File: src/rtl/mul_pkg.sv
// Shared types and helpers for the Booth multiplier family (sequential and pipelined).
// Latency: none, this file holds declarations only.
// Backpressure: not applicable.
package mul_pkg;

  typedef enum logic [1:0] {IDLE, RUN, DONE} state_t;

  typedef enum logic [2:0] {B_ZERO, B_P1, B_P2, B_M1, B_M2} booth_sel_t;

  // One radix-4 step per bit pair of the (W+2)-bit extended multiplier.
  function automatic int iter_count(input int w);
    return w / 2 + 1;
  endfunction

endpackage

File: src/rtl/booth_r4_sel.sv
// Radix-4 Booth recoder: maps a multiplier triplet to 0, +-A or +-2A at accumulator width.
// Latency: purely combinational.
// Backpressure: none; the caller owns the handshakes.
module booth_r4_sel
  import mul_pkg::*;
#(
  parameter int W = 8
) (
  input  logic [2:0]   trip,
  input  logic [W+1:0] mcand,
  output logic [W+2:0] addend
);

  booth_sel_t   sel;
  logic [W+2:0] a1;
  logic [W+2:0] a2;

  // +A sign-extended by one bit; +2A fits exactly because mcand already carries two guard bits.
  assign a1 = {mcand[W+1], mcand};
  assign a2 = {mcand, 1'b0};

  // Decode the overlapping bit triplet {b[2i+1], b[2i], b[2i-1]} into a digit in -2..+2.
  always_comb begin
    sel = B_ZERO;
    case (trip)
      3'b001, 3'b010: sel = B_P1;
      3'b011:         sel = B_P2;
      3'b100:         sel = B_M2;
      3'b101, 3'b110: sel = B_M1;
      default:        sel = B_ZERO;
    endcase
  end

  // Produce the addend for the selected digit.
  always_comb begin
    addend = '0;
    case (sel)
      B_P1:    addend = a1;
      B_P2:    addend = a2;
      B_M1:    addend = {(W+3){1'b0}} - a1;
      B_M2:    addend = {(W+3){1'b0}} - a2;
      default: addend = '0;
    endcase
  end

endmodule

File: src/rtl/mul_booth_seq.sv
// Iterative radix-4 Booth multiplier, signed or unsigned per transaction, full 2W-bit product.
// Latency: out_valid rises ITER = W/2+1 edges after the accept edge; one product per ITER+2 cycles.
// Backpressure: in_ready only in IDLE; the product is held in DONE until out_ready, clear aborts.
module mul_booth_seq
  import mul_pkg::*;
#(
  parameter int W = 8
) (
  input  logic           clk,
  input  logic           rst_n,
  input  logic           clear,
  input  logic           in_valid,
  output logic           in_ready,
  input  logic           in_signed,
  input  logic [W-1:0]   a,
  input  logic [W-1:0]   b,
  output logic           out_valid,
  input  logic           out_ready,
  output logic [2*W-1:0] mul
);

  localparam int ITER = iter_count(W);
  localparam int CW   = $clog2(ITER);
  localparam logic [CW-1:0] LAST = CW'(ITER - 1);

  state_t         state;
  state_t         state_nxt;
  logic [W+2:0]   acc;
  logic [W+1:0]   mcand;
  logic [W+1:0]   mq;
  logic           bm1;
  logic [CW-1:0]  count;
  logic [W+2:0]   addend;
  logic [W+2:0]   sum;
  logic [W+2:0]   acc_nxt;
  logic [W+1:0]   mq_nxt;
  logic           accept;
  logic           last_step;

  assign in_ready  = (state == IDLE);
  assign out_valid = (state == DONE);
  assign accept    = in_valid && in_ready && !clear;
  assign last_step = (state == RUN) && (count == LAST);

  booth_r4_sel #(.W(W)) u_sel (
    .trip   ({mq[1:0], bm1}),
    .mcand  (mcand),
    .addend (addend)
  );

  // One Booth step: add into the upper half, then arithmetic shift {acc, mq, bm1} right by two.
  assign sum     = acc + addend;
  assign acc_nxt = {{2{sum[W+2]}}, sum[W+2:2]};
  assign mq_nxt  = {sum[1:0], mq[W+1:2]};

  // State register.
  always_ff @(posedge clk or negedge rst_n) begin
    if (!rst_n) state <= IDLE;
    else        state <= state_nxt;
  end

  // Next-state logic; clear overrides every handshake.
  always_comb begin
    state_nxt = state;
    if (clear) begin
      state_nxt = IDLE;
    end else begin
      case (state)
        IDLE:    if (in_valid) state_nxt = RUN;
        RUN:     if (count == LAST) state_nxt = DONE;
        DONE:    if (out_ready) state_nxt = IDLE;
        default: state_nxt = IDLE;
      endcase
    end
  end

  // Operand capture and the iterative accumulate/shift datapath.
  always_ff @(posedge clk or negedge rst_n) begin
    if (!rst_n) begin
      acc   <= '0;
      mcand <= '0;
      mq    <= '0;
      bm1   <= 1'b0;
      count <= '0;
    end else if (accept) begin
      acc   <= '0;
      mcand <= in_signed ? {{2{a[W-1]}}, a} : {2'b00, a};
      mq    <= in_signed ? {{2{b[W-1]}}, b} : {2'b00, b};
      bm1   <= 1'b0;
      count <= '0;
    end else if (state == RUN && !clear) begin
      acc   <= acc_nxt;
      mq    <= mq_nxt;
      bm1   <= mq[1];
      count <= count + 1'b1;
    end
  end

  // Output register, loaded on the final step and untouched by clear.
  always_ff @(posedge clk or negedge rst_n) begin
    if (!rst_n)                   mul <= '0;
    else if (last_step && !clear) mul <= {acc_nxt[W-3:0], mq_nxt};
  end

endmodule

File: config.mk
export PLATFORM = asap7
export DESIGN_NAME = mul_booth_seq
export DESIGN_NICKNAME = d
export VERILOG_FILES = /design/src/rtl/mul_pkg.sv /design/src/rtl/booth_r4_sel.sv /design/src/rtl/mul_booth_seq.sv
export SDC_FILE = /design/constraint.sdc
export NUM_CORES = 1
export LEC_CHECK = 0
export BUFFER_PORTS_ARGS = -buffer_cell BUFx4_ASAP7_75t_R
export CAP_MARGIN = 20
export CORE_UTILIZATION = 40
export CORNER = TC
export DETAILED_ROUTE_END_ITERATION = 12
export GPL_ROUTABILITY_DRIVEN = 0
export SKIP_CTS_REPAIR_TIMING = 1
export SYNTH_ARGS = -nofsm -noshare
export SYNTH_HDL_FRONTEND = slang
export SYNTH_HIERARCHICAL = 1
export SYNTH_MINIMUM_KEEP_SIZE = 0
export SYNTH_SLANG_ARGS = --single-unit
export TNS_END_PERCENT = 50
File: constraint.sdc
# times in ps, capacitances in fF
create_clock -name clk -period 621 [get_ports clk]
set_input_delay 93.15 -clock clk [delete_from_list [all_inputs] [get_ports clk]]
set_output_delay 93.15 -clock clk [all_outputs]
set_load 2 [all_outputs]
## Word-level counts from Yosys, hierarchy flattened

Cells that the tools add are included.

- Register bits after elaboration: 53
- Output and inout bits: 18

- Add/sub/neg operators: 4
- Equality and inequality tests: 16
- Muxes and demuxes: 17
- Reductions and logical operators: 11

Operators with widths:

| operator | number |
|---|---|
| 11-bit one-hot mux with 4 select lines | 1 |
| 10-bit two-way mux | 4 |
| 11-bit two-way mux | 2 |
| 3-bit == test, second input constant | 5 |
| 3-bit by 2-bit == test with 1-bit output, second input constant | 4 |
| 3-bit one-hot mux with 4 select lines | 1 |
| 11-bit adder | 1 |
| 1-bit by 10-bit subtractor with 11-bit output, first input constant | 1 |
| 1-bit by 11-bit subtractor with 11-bit output, first input constant | 1 |
| 2-bit two-way mux | 4 |
| 3-bit by 1-bit == test with 1-bit output, second input constant | 2 |
| 3-bit two-way mux | 2 |
| 3-bit inequality test, second input constant | 2 |
| 2-bit one-hot mux with 3 select lines | 1 |
| 1-bit logical AND | 5 |
| 2-bit OR reduction | 2 |
| 3-bit by 1-bit adder with 3-bit output, second input constant | 1 |
| 3-bit by 2-bit inequality test with 1-bit output, second input constant | 1 |
| 3-bit AND reduction | 1 |
| 2-bit by 1-bit == test with 1-bit output, second input constant | 1 |
| 2-bit == test, second input constant | 1 |
| 2-bit zero test | 1 |
| 1-bit two-way mux | 2 |
| 2-bit nonzero test | 1 |
| 1-bit zero test | 1 |

## Logic depth before layout (Yosys ltp)

Gate-level depths: netlist of the first run.

- Depth after elaboration: 8
- Gate-level depth with buffers: 15
- Depth with buffers taken out: 13

## Modules after synthesis

The synthesis of the first run kept the hierarchy.

Modules (own cells, without submodules):

| module | instances | cells an instance | area each (um2) | seq. area each (um2) |
|---|---|---|---|---|
| mul_booth_seq | 1 | 280 | 40.401 | 18.954 |
| booth_r4_sel | 1 | 119 | 11.620 | 0.000 |

## Least setup slack after synthesis of the first run

OpenSTA, ideal clock, no wires.

- Kind: register to register
- Start point: register mcand[2]
- End point: register acc[9]
- Arrival: 478.2 ps
- Slack: 134.1 ps
- Stages on the path, launching flop included: 15
- Buffers on the path: 2
- Cells stage by stage: DFFASRHQNx1 -> INVx1 -> BUFx6f -> OR5x1 -> BUFx3 -> OR3x1 -> OA211x2 -> OR3x1 -> OR4x1 -> AND3x1 -> AO21x1 -> OA211x2 -> OR3x1 -> AND4x1 -> AO221x2

- Word-level cells in the longest chain between the ends: 5
- Elaborated cells on any way between the ends: 6

RTL lines:

| what | RTL line | text |
|---|---|---|
| start, declared | mul_booth_seq.sv:29 | `logic [W+1:0] mcand;` |
| start signal, assigned | mul_booth_seq.sv:87 | `mcand <= in_signed ? {{2{a[W-1]}}, a} : {2'b00, a};` |
| 1-bit by 11-bit subtractor with 11-bit output or 1-bit by 10-bit subtractor with 11-bit output (tied branches) | booth_r4_sel.sv:41, booth_r4_sel.sv:40 |  |
| 11-bit one-hot mux with 4 select lines (*) | booth_r4_sel.sv:37 | `case (sel)` |
| net addend[9] | mul_booth_seq.sv:33 | `logic [W+2:0] addend;` |
| 11-bit adder (*) | mul_booth_seq.sv:52 | `assign sum = acc + addend;` |
| 11-bit two-way mux (*) | mul_booth_seq.sv:91 | `end else if (state == RUN && !clear) begin` |
| 11-bit two-way mux (*) | mul_booth_seq.sv:85 | `end else if (accept) begin` |
| end signal, assigned | mul_booth_seq.sv:92 | `acc <= acc_nxt;` |
| end, declared | mul_booth_seq.sv:28 | `logic [W+2:0] acc;` |

The timed path passes the listed nets; every way through them passes the cells marked *. The select of a mux whose other input is x is not followed.
A chain may end at the register's enable or synchronous reset.

## Worst setup path in the final report of the first run

- Start point: register mcand[0]
- End point: register acc[9]

The elaborated chain is that of the path after synthesis.

==> impl_results.md, run 1 <==
* Yosys reg bits at 50
* # clock sinks at 50
* CORE AREA at 126 um2
* Share of layout cells above drive strength 1 at 0.348
* Min-Delay Path Class: in2reg
* CTS clock-pin slew for the worst setup and hold paths at 30 ps
* Reg-to-reg endpoint: acc[9]
* Endpoint class of the critical path: flip-flop
* Fin crit period at about 520 ps
* Max-slew violations at 0
* Leading area contributor after synthesis: DFFASRHQNx1
* Post-synthesis cell type count at 37
* Worst R2R Start: mcand[0]
* WHS Path Cells at 2
* Clk network pwr share at 0.093
* Die Area at about 180 um2
* Vias in the first global route at 3512
* Ys async rst share at 1.00
* Crit share post-route at 0.841
* Final Hold Vio Count at 0
* Cell Area, Synth at approximately 52 um2
* WS Path Type: reg2reg
* Pint at 0.367 mW
* Worst-Margin Slew at about 140 ps
* Via Count at 3781
* Root buffer cell: BUFx4
* Clock Skew at 4.60 ps
* CP arrival at ~580 ps
* Via/cell ratio at 6.80
* Sw power at approximately 0.24 mW
* Seq/Total Area, Yosys at 0.364
* Drt total wl at about 1000 um
* NumNets Final at 496
* Worst EP required at 677 ps
* Outcome: finished, final reports clean
* Cts bufs inserted at 5
* Synth warnings at 33
* FMAX at 1910 MHz
* First-pass GRT wire length at about 1700 um
* Combinational power share at 0.650
* Max-Cap Viols at 0
* Routed length on M4 at roughly 70 um
* 1st-iter DRT viols at 100
* CP startpoint: mcand[0]
* Worst-Skew Late Latency at around 60 ps
* Boundary Pins at 40
* Share of the synthesized area in the top cell type at 0.364
* Htree depth at 2
* Post-DP HPWL at roughly 750 um
* Flop pwr share at 0.257
* IO buf count at 39
* Die Y at 13.4 um
* Initial Utilization at 0.414
* Die extent in x at approximately 13 um
* Cells after Synth at 399
* Cells on worst reg2reg path at 12
* Setup TNS at 0 ps
* Overall routing resource usage at 0.0696
* Crit path max fanout at 11
* # setup viols final at 0
* Leakage Power at 42.1 nW
* Largest cells by area after synthesis: DFFASRHQNx1 (36%), AO21x1 (7.2%), AND2x2 (6.1%)
* Sw Ratio at 0.396
* Type of origin of the critical path: flip-flop
* Ys flop type: DFFASRHQNx1
* Site row count at 41
* GR Overflow Total at 0
* WL M2 at 423 um
* # diodes at 0
* CTS tree: built
* CTS max path bufs at 2
* Avg Synthesized Cell Area at 0.130 um2
* M3 WL at ~480 um
* Hold EP: state[1]
* Fin Hold WS at 45.2 ps
* R2r setup slk at between 90 and 100 ps
* Drt drc at 0
* Hold_sp: clear
* WL/cell at 1.79 um
* Slew HR at 0.551
* Antenna viol nets, final at 0
* Largest net degree at the start of global routing at 51
* Max rail drop VDD at around 0.0024 V
* Pwr Density at ~10000 nW/um2
* Area Growth Syn to Fin at 14.9%
* RSZ-0062 raised after global routing: no
* Router iterations before antenna repair at 4
-- kinds of logic (layout without fill, tap and decap cells) --
kind of cell	Yosys count	count (layout)	synth area share
adder cells (fa/ha/maj)	5	5	0.0140
AO/OA/AOI/OAI	119	119	0.254
XOR/XNOR	25	25	0.0774
AND/OR/NAND/NOR	113	113	0.200
flip-flops	50	50	0.364
other	1	50	0.000841
buffers and inverters	86	112	0.0897
-- Yosys cell counts (2+ instances only) --
library cell / n
MAJx2: 4
XNOR2x2: 15
AO32x1: 6
AO22x1: 19
OR4x1: 5
BUFx2: 19
INVx1: 59
BUFx6f: 2
NOR2x1: 7
AO211x2: 2
AO21x1: 43
OA22x2: 3
BUFx3: 2
AND4x1: 6
XOR2x2: 9
NAND3x1: 2
AND2x2: 36
NOR3x1: 2
OR3x1: 22
INVx2: 4
OA211x2: 11
OAI21x1: 4
OR2x2: 9
AND3x1: 11
DFFASRHQNx1: 50
NAND2x1: 11
AOI21x1: 3
AO221x1: 5
OA21x2: 20
-- registers in the layout, summed over array words and instances, names as in the netlist --
name,count
mq,10
acc,9
mul,16
bm1,1
mcand,9
state,2
count,3
-- metal layers --
metal	GRT usage	part of all wire	vias to the layer above
M6	0	0	0
M4	0.0194	0.069	24
M5	0.0144	0.021	0
M3	0.138	0.48	204
M2	0.168	0.43	2097
M1	-	-	1456
M7	0	0	-
-- how the worst max path moves through the flow --
stage | endpoint | slack (ps)
3_5_place_dp | acc[9] | 105
3_3_place_gp | acc[9] | 112
2_1_floorplan | acc[9] | 134
6_report | acc[9] | 99
4_1_cts | acc[9] | 101
5_1_grt | acc[9] | 86
-- placed cells by master (no fill, tap or decap), drive strengths merged, types with 2 or more instances in the layout --
cell type | Yosys | final
AO22 | 19 | 19
NAND2 | 11 | 11
XOR2 | 9 | 9
OR3 | 22 | 22
OR2 | 9 | 9
OAI21 | 4 | 4
MAJ | 4 | 4
AND3 | 11 | 11
OA22 | 3 | 3
BUF | 23 | 47
AO21 | 43 | 43
AO211 | 2 | 2
NOR2 | 7 | 7
XNOR2 | 16 | 16
DFFASRHQN | 50 | 50
AND4 | 6 | 6
OA21 | 20 | 20
NOR3 | 2 | 2
OR4 | 5 | 5
INV | 63 | 65
AO221 | 6 | 6
AO32 | 6 | 6
AOI21 | 3 | 3
NAND3 | 2 | 2
TIEHI | 1 | 50
AND2 | 36 | 36
OA211 | 11 | 11
-- power by group through the flow --
stage / Clock, mW / Combinational [mW] / Sequential (mW)
after floorplan: 0 / 0.342 / 0.155
after global placement: 0 / 0.393 / 0.159
after detailed placement: 0 / 0.396 / 0.160
after CTS: 0.0569 / 0.397 / 0.156
after global routing: 0.0601 / 0.415 / 0.158
final: 0.0565 / 0.395 / 0.156
-- critical path: stages, from the launching register on --
cell and delay, ps:
DFFASRHQNx1 59, INVx1 35, OR5x1 80, OR3x1 48, OA211x2 44, OR3x1 27, OR4x1 48, AND3x1 25
AO21x1 21, OA211x2 39, OR3x1 35, AND4x1 20, AO221x2 35
-- metrics by stage --
stage	instance area, um2	cells	setup WS (ps)	power (mW)	utilization
after floorplan	54.2	448	134	0.498	-
after global placement	58.9	548	112	0.552	0.469
after detailed placement	58.9	548	105	0.555	0.469
after CTS	59.8	556	101	0.610	0.476
after global routing	59.8	556	86.5	0.633	0.476
final	59.8	556	98.7	0.608	0.476
-- cell type report --
class | instances | area, um2
clock buffers | 6 | 0.714
clock inverters | 2 | 0.190
fillers | 713 | 65.8
inverters | 63 | 2.81
multi-input cells | 262 | 28.4
flip-flops and latches | 50 | 19.0
well taps | 82 | 2.39
tie cells | 50 | 2.19
repair buffers | 41 | 4.16
Power figures use the tool's default switching activity.
==> run 2: changes to the inputs <==
- clock period: 621 -> 500 ps (I/O delays scaled with it)
==> run 2 against run 1 <==
Net effect:
- largest power group unchanged
- sequential power rose by 24%
- register-to-register slack got worse by 74 ps
- combinational power rose by 27%
==> impl_results.md, run 2 (synthesized netlist as in run 1, its figures left out) <==
* R2r setup slk at 25 ps (-74 ps)
* WS Path Type: reg2reg
* Largest net degree at the start of global routing at 51 (unchanged)
* Type of origin of the critical path: flip-flop
* Max-Cap Viols at 0 (unchanged)
* GR Overflow Total at 0 (unchanged)
* Final core utilization at 0.482 (+0.00616)
* WL/cell at 1.72 um (-3.7%)
* Max rail drop VDD at 0.00318 V (+34%)
* Most frequent cells in the layout: INVx1 (59), DFFASRHQNx1 (50), TIEHIx1 (50), BUFx4 (44), AO21x1 (43)
* Setup TNS at 0 ps (unchanged)
* Worst path buffer plus inverter count at 1 (unchanged)
* Clock Skew at 4.30 ps (-0.304 ps)
* Pint at 0.460 mW (+25%)
* Root buffer cell: BUFx4
* # clock sinks at 50 (unchanged)
* Die extent in x at 13.4 um (unchanged)
* Overall routing resource usage at 0.0672 (-0.00240)
* RSZ-0062 raised after global routing: no
* Share of layout cells above drive strength 1 at 0.362 (+0.0135)
* Dpl ws at 29.1 ps (-76.3 ps)
* CTS clock-pin slew for the worst setup and hold paths at 28 ps (-2 ps)
* First-pass GRT wire length at 1600 um (-3.0%)
* Antenna viol nets, final at 0 (unchanged)
* Setup slack after layout at 24.7 ps (-74.0 ps)
* Worst-Skew Late Latency at 58 ps (-2 ps)
* Top Usage Layer GRT: M2
* CP arrival at 530 ps (-48 ps)
* 1st-iter DRT viols at 70 (-30%)
* CTS max path bufs at 2 (unchanged)
* NumNets Final at 506 (+2.0%)
* Flop pwr share at 0.257 (about the same)
* # setup viols final at 0 (unchanged)
* Via/cell ratio at 6.71 (-1.3%)
* Die Area at 180 um2 (unchanged)
* Die Y at 13.4 um (unchanged)
* Worst EP required at 554 ps (-122 ps)
* Router iterations before antenna repair at 2 (-2)
* Sw Ratio at 0.391 (-0.00485)
* Sw power at 0.296 mW (+23%)
* Endpoint class of the critical path: flip-flop
* Critical path's slowest cell: OR5x1
* Top flop regs: mul (16), mq (10)
* CTS tree: built
* GR Util M3 at 0.137 (-0.000857)
* Initial Utilization at 0.414 (unchanged)
* Slew HR at 0.533 (-0.0182)
* GRT M4 Usage at 0.0189 (-0.000446)
* Site row count at 41 (unchanged)
* Htree depth at 2 (unchanged)
* Cts bufs inserted at 5 (unchanged)
* Crit share post-route at 0.951 (+0.109)
* Largest stage delay on the critical path at 61 ps (-20 ps)
* Leakage Power at 43.2 nW (+2.5%)
* # diodes at 0 (unchanged)
* Most common cell after layout, fill and taps aside: INVx1
* FMAX at 2100 MHz (+9.9%)
* Via Count at 3800 (+0.50%)
* GRT M2 Usage at 0.159 (-0.00908)
* Boundary Pins at 40 (unchanged)
* Top Family by Delay on Critical Path: simple AND/OR/NAND/NOR gates
* CORE AREA at 126 um2 (unchanged)
* Cells on worst reg2reg path at 12 (unchanged)
* Drt drc at 0 (unchanged)
* M3 WL at 476 um (-0.63%)
* Reg with most FFs: mul
* Routed length on M4 at 64 um (-7.2%)
* Pwr Density at 12500 nW/um2 (+23%)
* Fin crit period at 475 ps (-47.0 ps)
* Reg-to-reg endpoint: acc[9]
* IO buf count at 39 (unchanged)
* Area Growth Syn to Fin at 16.4%
* WL M2 at 413 um (-2.4%)
* Final Hold Vio Count at 0 (unchanged)
* Outcome: finished, final reports clean
* Drt total wl at 974 um (-2.0%)
* Min-Delay Path Class: in2async
* Cell repeated most along the worst path: OR3x1
* Worst-path cell chain: INVx1, OR5x1, OR3x1, OA211x2, OR3x1, OR4x1, AND3x1, AO21x1, OA211x2, OR3x1, AND4x1, AO221x2
* Worst-Margin Slew at 149 ps (+5.82 ps)
* Vias in the first global route at 3496 (-0.46%)
* Worst R2R Start: mcand[3]
* Clk network pwr share at 0.080 (-0.013)
* Crit path max fanout at 6 (-5)
* Combinational power share at 0.663 (+0.013)
* Fin Hold WS at 25.8 ps (-19.4 ps)
* Max-slew violations at 0 (unchanged)
* Max reg flops at 16 (unchanged)
* Post-DP HPWL at 744 um (-0.47%)
==> run 2: cell count changes in the layout (fill, tap and decap cells not counted) <==
cell,change
INVx3,+1
BUFx6f,+1
INVx5,-1
BUFx3,+9
BUFx10,-1
BUFx2,+1
==> run 2: power by group through the flow <==
stage | clock network (mW) | logic [mW] | registers (mW)
6_report | 0.0602 | 0.501 | 0.194
5_1_grt | 0.0644 | 0.525 | 0.197
4_1_cts | 0.0614 | 0.503 | 0.195
3_5_place_dp | 0 | 0.501 | 0.198
3_3_place_gp | 0 | 0.499 | 0.198
2_1_floorplan | 0 | 0.425 | 0.193
==> run 2: final cells by class <==
type / count / area, um2
fillers: 652 / 65.0
tie cells: 50 / 2.19
flip-flops and latches: 50 / 19.0
repair buffers: 51 / 5.09
multi-input cells: 262 / 28.4
clock inverters: 2 / 0.160
inverters: 63 / 2.81
clock buffers: 6 / 0.583
well taps: 82 / 2.39
==> run 2: how the worst max path moves through the flow <==
stage | end | cells past startpoint | start | slack [ps]
final | acc[9] | 12 | mcand[3] | 25
after global routing | acc[9] | 13 | mcand[3] | 14
after CTS | acc[9] | 12 | mcand[3] | 24
after detailed placement | acc[9] | 12 | mcand[3] | 29
after global placement | acc[9] | 12 | mcand[3] | 34
after floorplan | acc[9] | 14 | mcand[2] | 13
==> run 2: metrics by stage <==
step	instance area, um2	cells	power (mW)
after floorplan	54.2	448	0.618
after global placement	59.8	558	0.697
after detailed placement	59.8	558	0.699
after CTS	60.5	566	0.758
after global routing	60.5	566	0.786
final	60.5	566	0.755
==> run 2: metal layers <==
metal,vias up,part of all wire
M1,1476,-
M2,2112,0.42
M3,189,0.49
M4,23,0.066
M5,0,0.020
M6,0,0
M7,-,0
==> run 3: changes to the inputs <==
- clock period: 500 -> 520 ps (I/O delays scaled with it)
==> run 3 against run 2 <==
Net effect:
- first-iteration DRC count increased by 4.3%
- via count decreased by 2.0%
- clock power increased by 14%
- setup slack improved by 14 ps
- core utilization decreased by 0.12 points
- non-clock buffer count decreased by 3
- sequential power decreased by 4%
- critical path depth unchanged
- register-to-register slack improved by 14 ps
- maximum frequency decreased by 1.2%
- routed wire length decreased by 0.51%
- critical endpoint unchanged
==> impl_results.md, run 3 (synthesized netlist as in run 1, its figures left out) <==
* Outcome: finished, final reports clean
* CTS clock-pin slew for the worst setup and hold paths at 26 ps (-2 ps)
* Post-DP HPWL at 729 um (-2.1%)
* WS Path Type: reg2reg
* Dpl ws at 42.9 ps (+13.7 ps)
* 1st-iter DRT viols at 73 (+4.3%)
* Overall routing resource usage at 0.0688 (+0.00154)
* Setup TNS at 0 ps (unchanged)
* CTS max path bufs at 2 (unchanged)
* CP arrival at 535 ps (+6 ps)
* Flop pwr share at 0.256 (about the same)
* Area Growth Syn to Fin at 16.1%
* Via Count at 3725 (-2.0%)
* Critical path endpoint: acc[9]
* First-pass GRT wire length at 1610 um (+0.56%)
* Top flop regs: mul (16), mq (10)
* FMAX at 2080 MHz (-1.2%)
* Cells on worst reg2reg path at 12 (unchanged)
* CTS tree: built
* NumNets Final at 503 (-0.59%)
* Die extent in x at 13.4 um (unchanged)
* Crit share post-route at 0.925 (-0.0253)
* Max reg flops at 16 (unchanged)
* Site row count at 41 (unchanged)
* Drt total wl at 969 um (-0.51%)
* Clk network pwr share at 0.094 (+0.014)
* Pwr Density at 12100 nW/um2 (-3.1%)
* Largest net degree at the start of global routing at 51 (unchanged)
* Share of layout cells above drive strength 1 at 0.356 (-0.00532)
* CORE AREA at 126 um2 (unchanged)
* Worst-path cell chain: INVx1, OR5x1, OR3x1, OA211x2, OR3x1, OR4x1, AND3x1, AO21x1, OA211x2, OR3x1, AND4x1, AO221x2
* Min-Delay Path Class: in2async
* IO buf count at 39 (unchanged)
* Fin crit period at 481 ps (+5.85 ps)
* Antenna viol nets, final at 0 (unchanged)
* Type of origin of the critical path: flip-flop
* Worst EP required at 574 ps (+20 ps)
* Cts bufs inserted at 5 (unchanged)
* Most frequent cells in the layout: INVx1 (59), DFFASRHQNx1 (50), TIEHIx1 (50), BUFx4 (44), AO21x1 (43)
* Largest stage delay on the critical path at 58 ps (-3 ps)
* Reg-to-reg endpoint: acc[9]
* Leakage Power at 43.1 nW (-0.24%)
* Initial Utilization at 0.414 (unchanged)
* Most common cell after layout, fill and taps aside: INVx1
* Sw Ratio at 0.385 (-0.00614)
* GR Overflow Total at 0 (unchanged)
* Reg with most FFs: mul
* Pint at 0.449 mW (-2.4%)
* WL/cell at 1.72 um (+0.19%)
* Critical path's slowest cell: DFFASRHQNx1
* Vias in the first global route at 3410 (-2.5%)
* Crit path max fanout at 6 (unchanged)
* RSZ-0062 raised after global routing: no
* Worst R2R Start: mcand[4]
* Boundary Pins at 40 (unchanged)
* Combinational power share at 0.650 (-0.013)
* CP startpoint: mcand[4]
* Die Y at 13.4 um (unchanged)
* Worst-Margin Slew at 143 ps (-6.02 ps)
* Drt drc at 0 (unchanged)
* Endpoint class of the critical path: flip-flop
* Worst-Skew Late Latency at 60 ps (about the same)
* R2r setup slk at 39 ps (+14 ps)
* Sw power at 0.281 mW (-4.9%)
* Fillers at 689 (+5.7%)
* Max-Cap Viols at 0 (unchanged)
* Cell repeated most along the worst path: OR3x1
* Max-slew violations at 0 (unchanged)
* Max rail drop VDD at 0.00293 V (-8.0%)
* # diodes at 0 (unchanged)
* Htree depth at 2 (unchanged)
* # setup viols final at 0 (unchanged)
* Via/cell ratio at 6.63 (-1.3%)
* Die Area at 180 um2 (unchanged)
* Setup slack after layout at 38.9 ps (+14.1 ps)
* Clock Skew at 4.51 ps (+0.213 ps)
* Root buffer cell: BUFx4
* Final Hold Vio Count at 0 (unchanged)
* Router iterations before antenna repair at 4 (+2)
* Slew HR at 0.552 (+0.0188)
* # clock sinks at 50 (unchanged)
[run 3: stage by stage]
| step | instances | cell area, um2 | power [mW] | utilization | hold WS [ps] |
|---|---|---|---|---|---|
| 5_1_grt | 562 | 60.4 | 0.762 | 0.481 | 29.4 |
| 6_report | 562 | 60.4 | 0.730 | 0.481 | 31.3 |
| 4_1_cts | 562 | 60.4 | 0.733 | 0.481 | 30.2 |
| 2_1_floorplan | 448 | 54.2 | 0.594 | - | 56.8 |
| 3_5_place_dp | 555 | 59.5 | 0.665 | 0.474 | 71.8 |
| 3_3_place_gp | 555 | 59.5 | 0.663 | 0.474 | 70.5 |
[run 3: power groups by stage]
stage          Clock, mW  Combinational [mW]  Sequential (mW)
2_1_floorplan          0               0.409            0.186
3_3_place_gp           0               0.474            0.190
3_5_place_dp           0               0.475            0.190
4_1_cts           0.0701               0.476            0.187
5_1_grt           0.0733               0.499            0.189
6_report          0.0689               0.474            0.187
[run 3: worst min path at each step]
stage | from | endpoint | cells past startpoint
final | rst_n | mcand[7] | 1
after global routing | clear | state[1] | 2
after CTS | clear | state[1] | 2
after detailed placement | mul[11] | mul[11] | 2
after global placement | mul[10] | mul[10] | 2
after floorplan | rst_n | acc[0] | 0
[run 3: layout make-up]
type                       instances  area (um2)  share of cell area
inverter                          63        2.81              0.0466
timing repair buffer              48        4.77              0.0789
tie                               50        2.19              0.0362
sequential                        50        19.0               0.314
multi-input combinational        262        28.4               0.470
clock buffer                       7       0.919              0.0152
tap                               82        2.39              0.0396
[run 3: layer usage]
layer / GRT usage / wire [um] / up-vias
M2: 0.172 / 422 / 2052
M5: 0.0179 / 27 / 0
M1: - / - / 1469
M7: 0 / 0 / -
M6: 0 / 0 / 0
M3: 0.127 / 448 / 177
M4: 0.0210 / 70 / 27
[run 3: worst max-delay path: cells and delay by family, from the launching register on]
kind                   cells  cell delay [ps]
buffers and inverters      1               23
DFF                        1               58
and+or+nand+nor            7              254
AOI/OAI and AO/OA          4              141
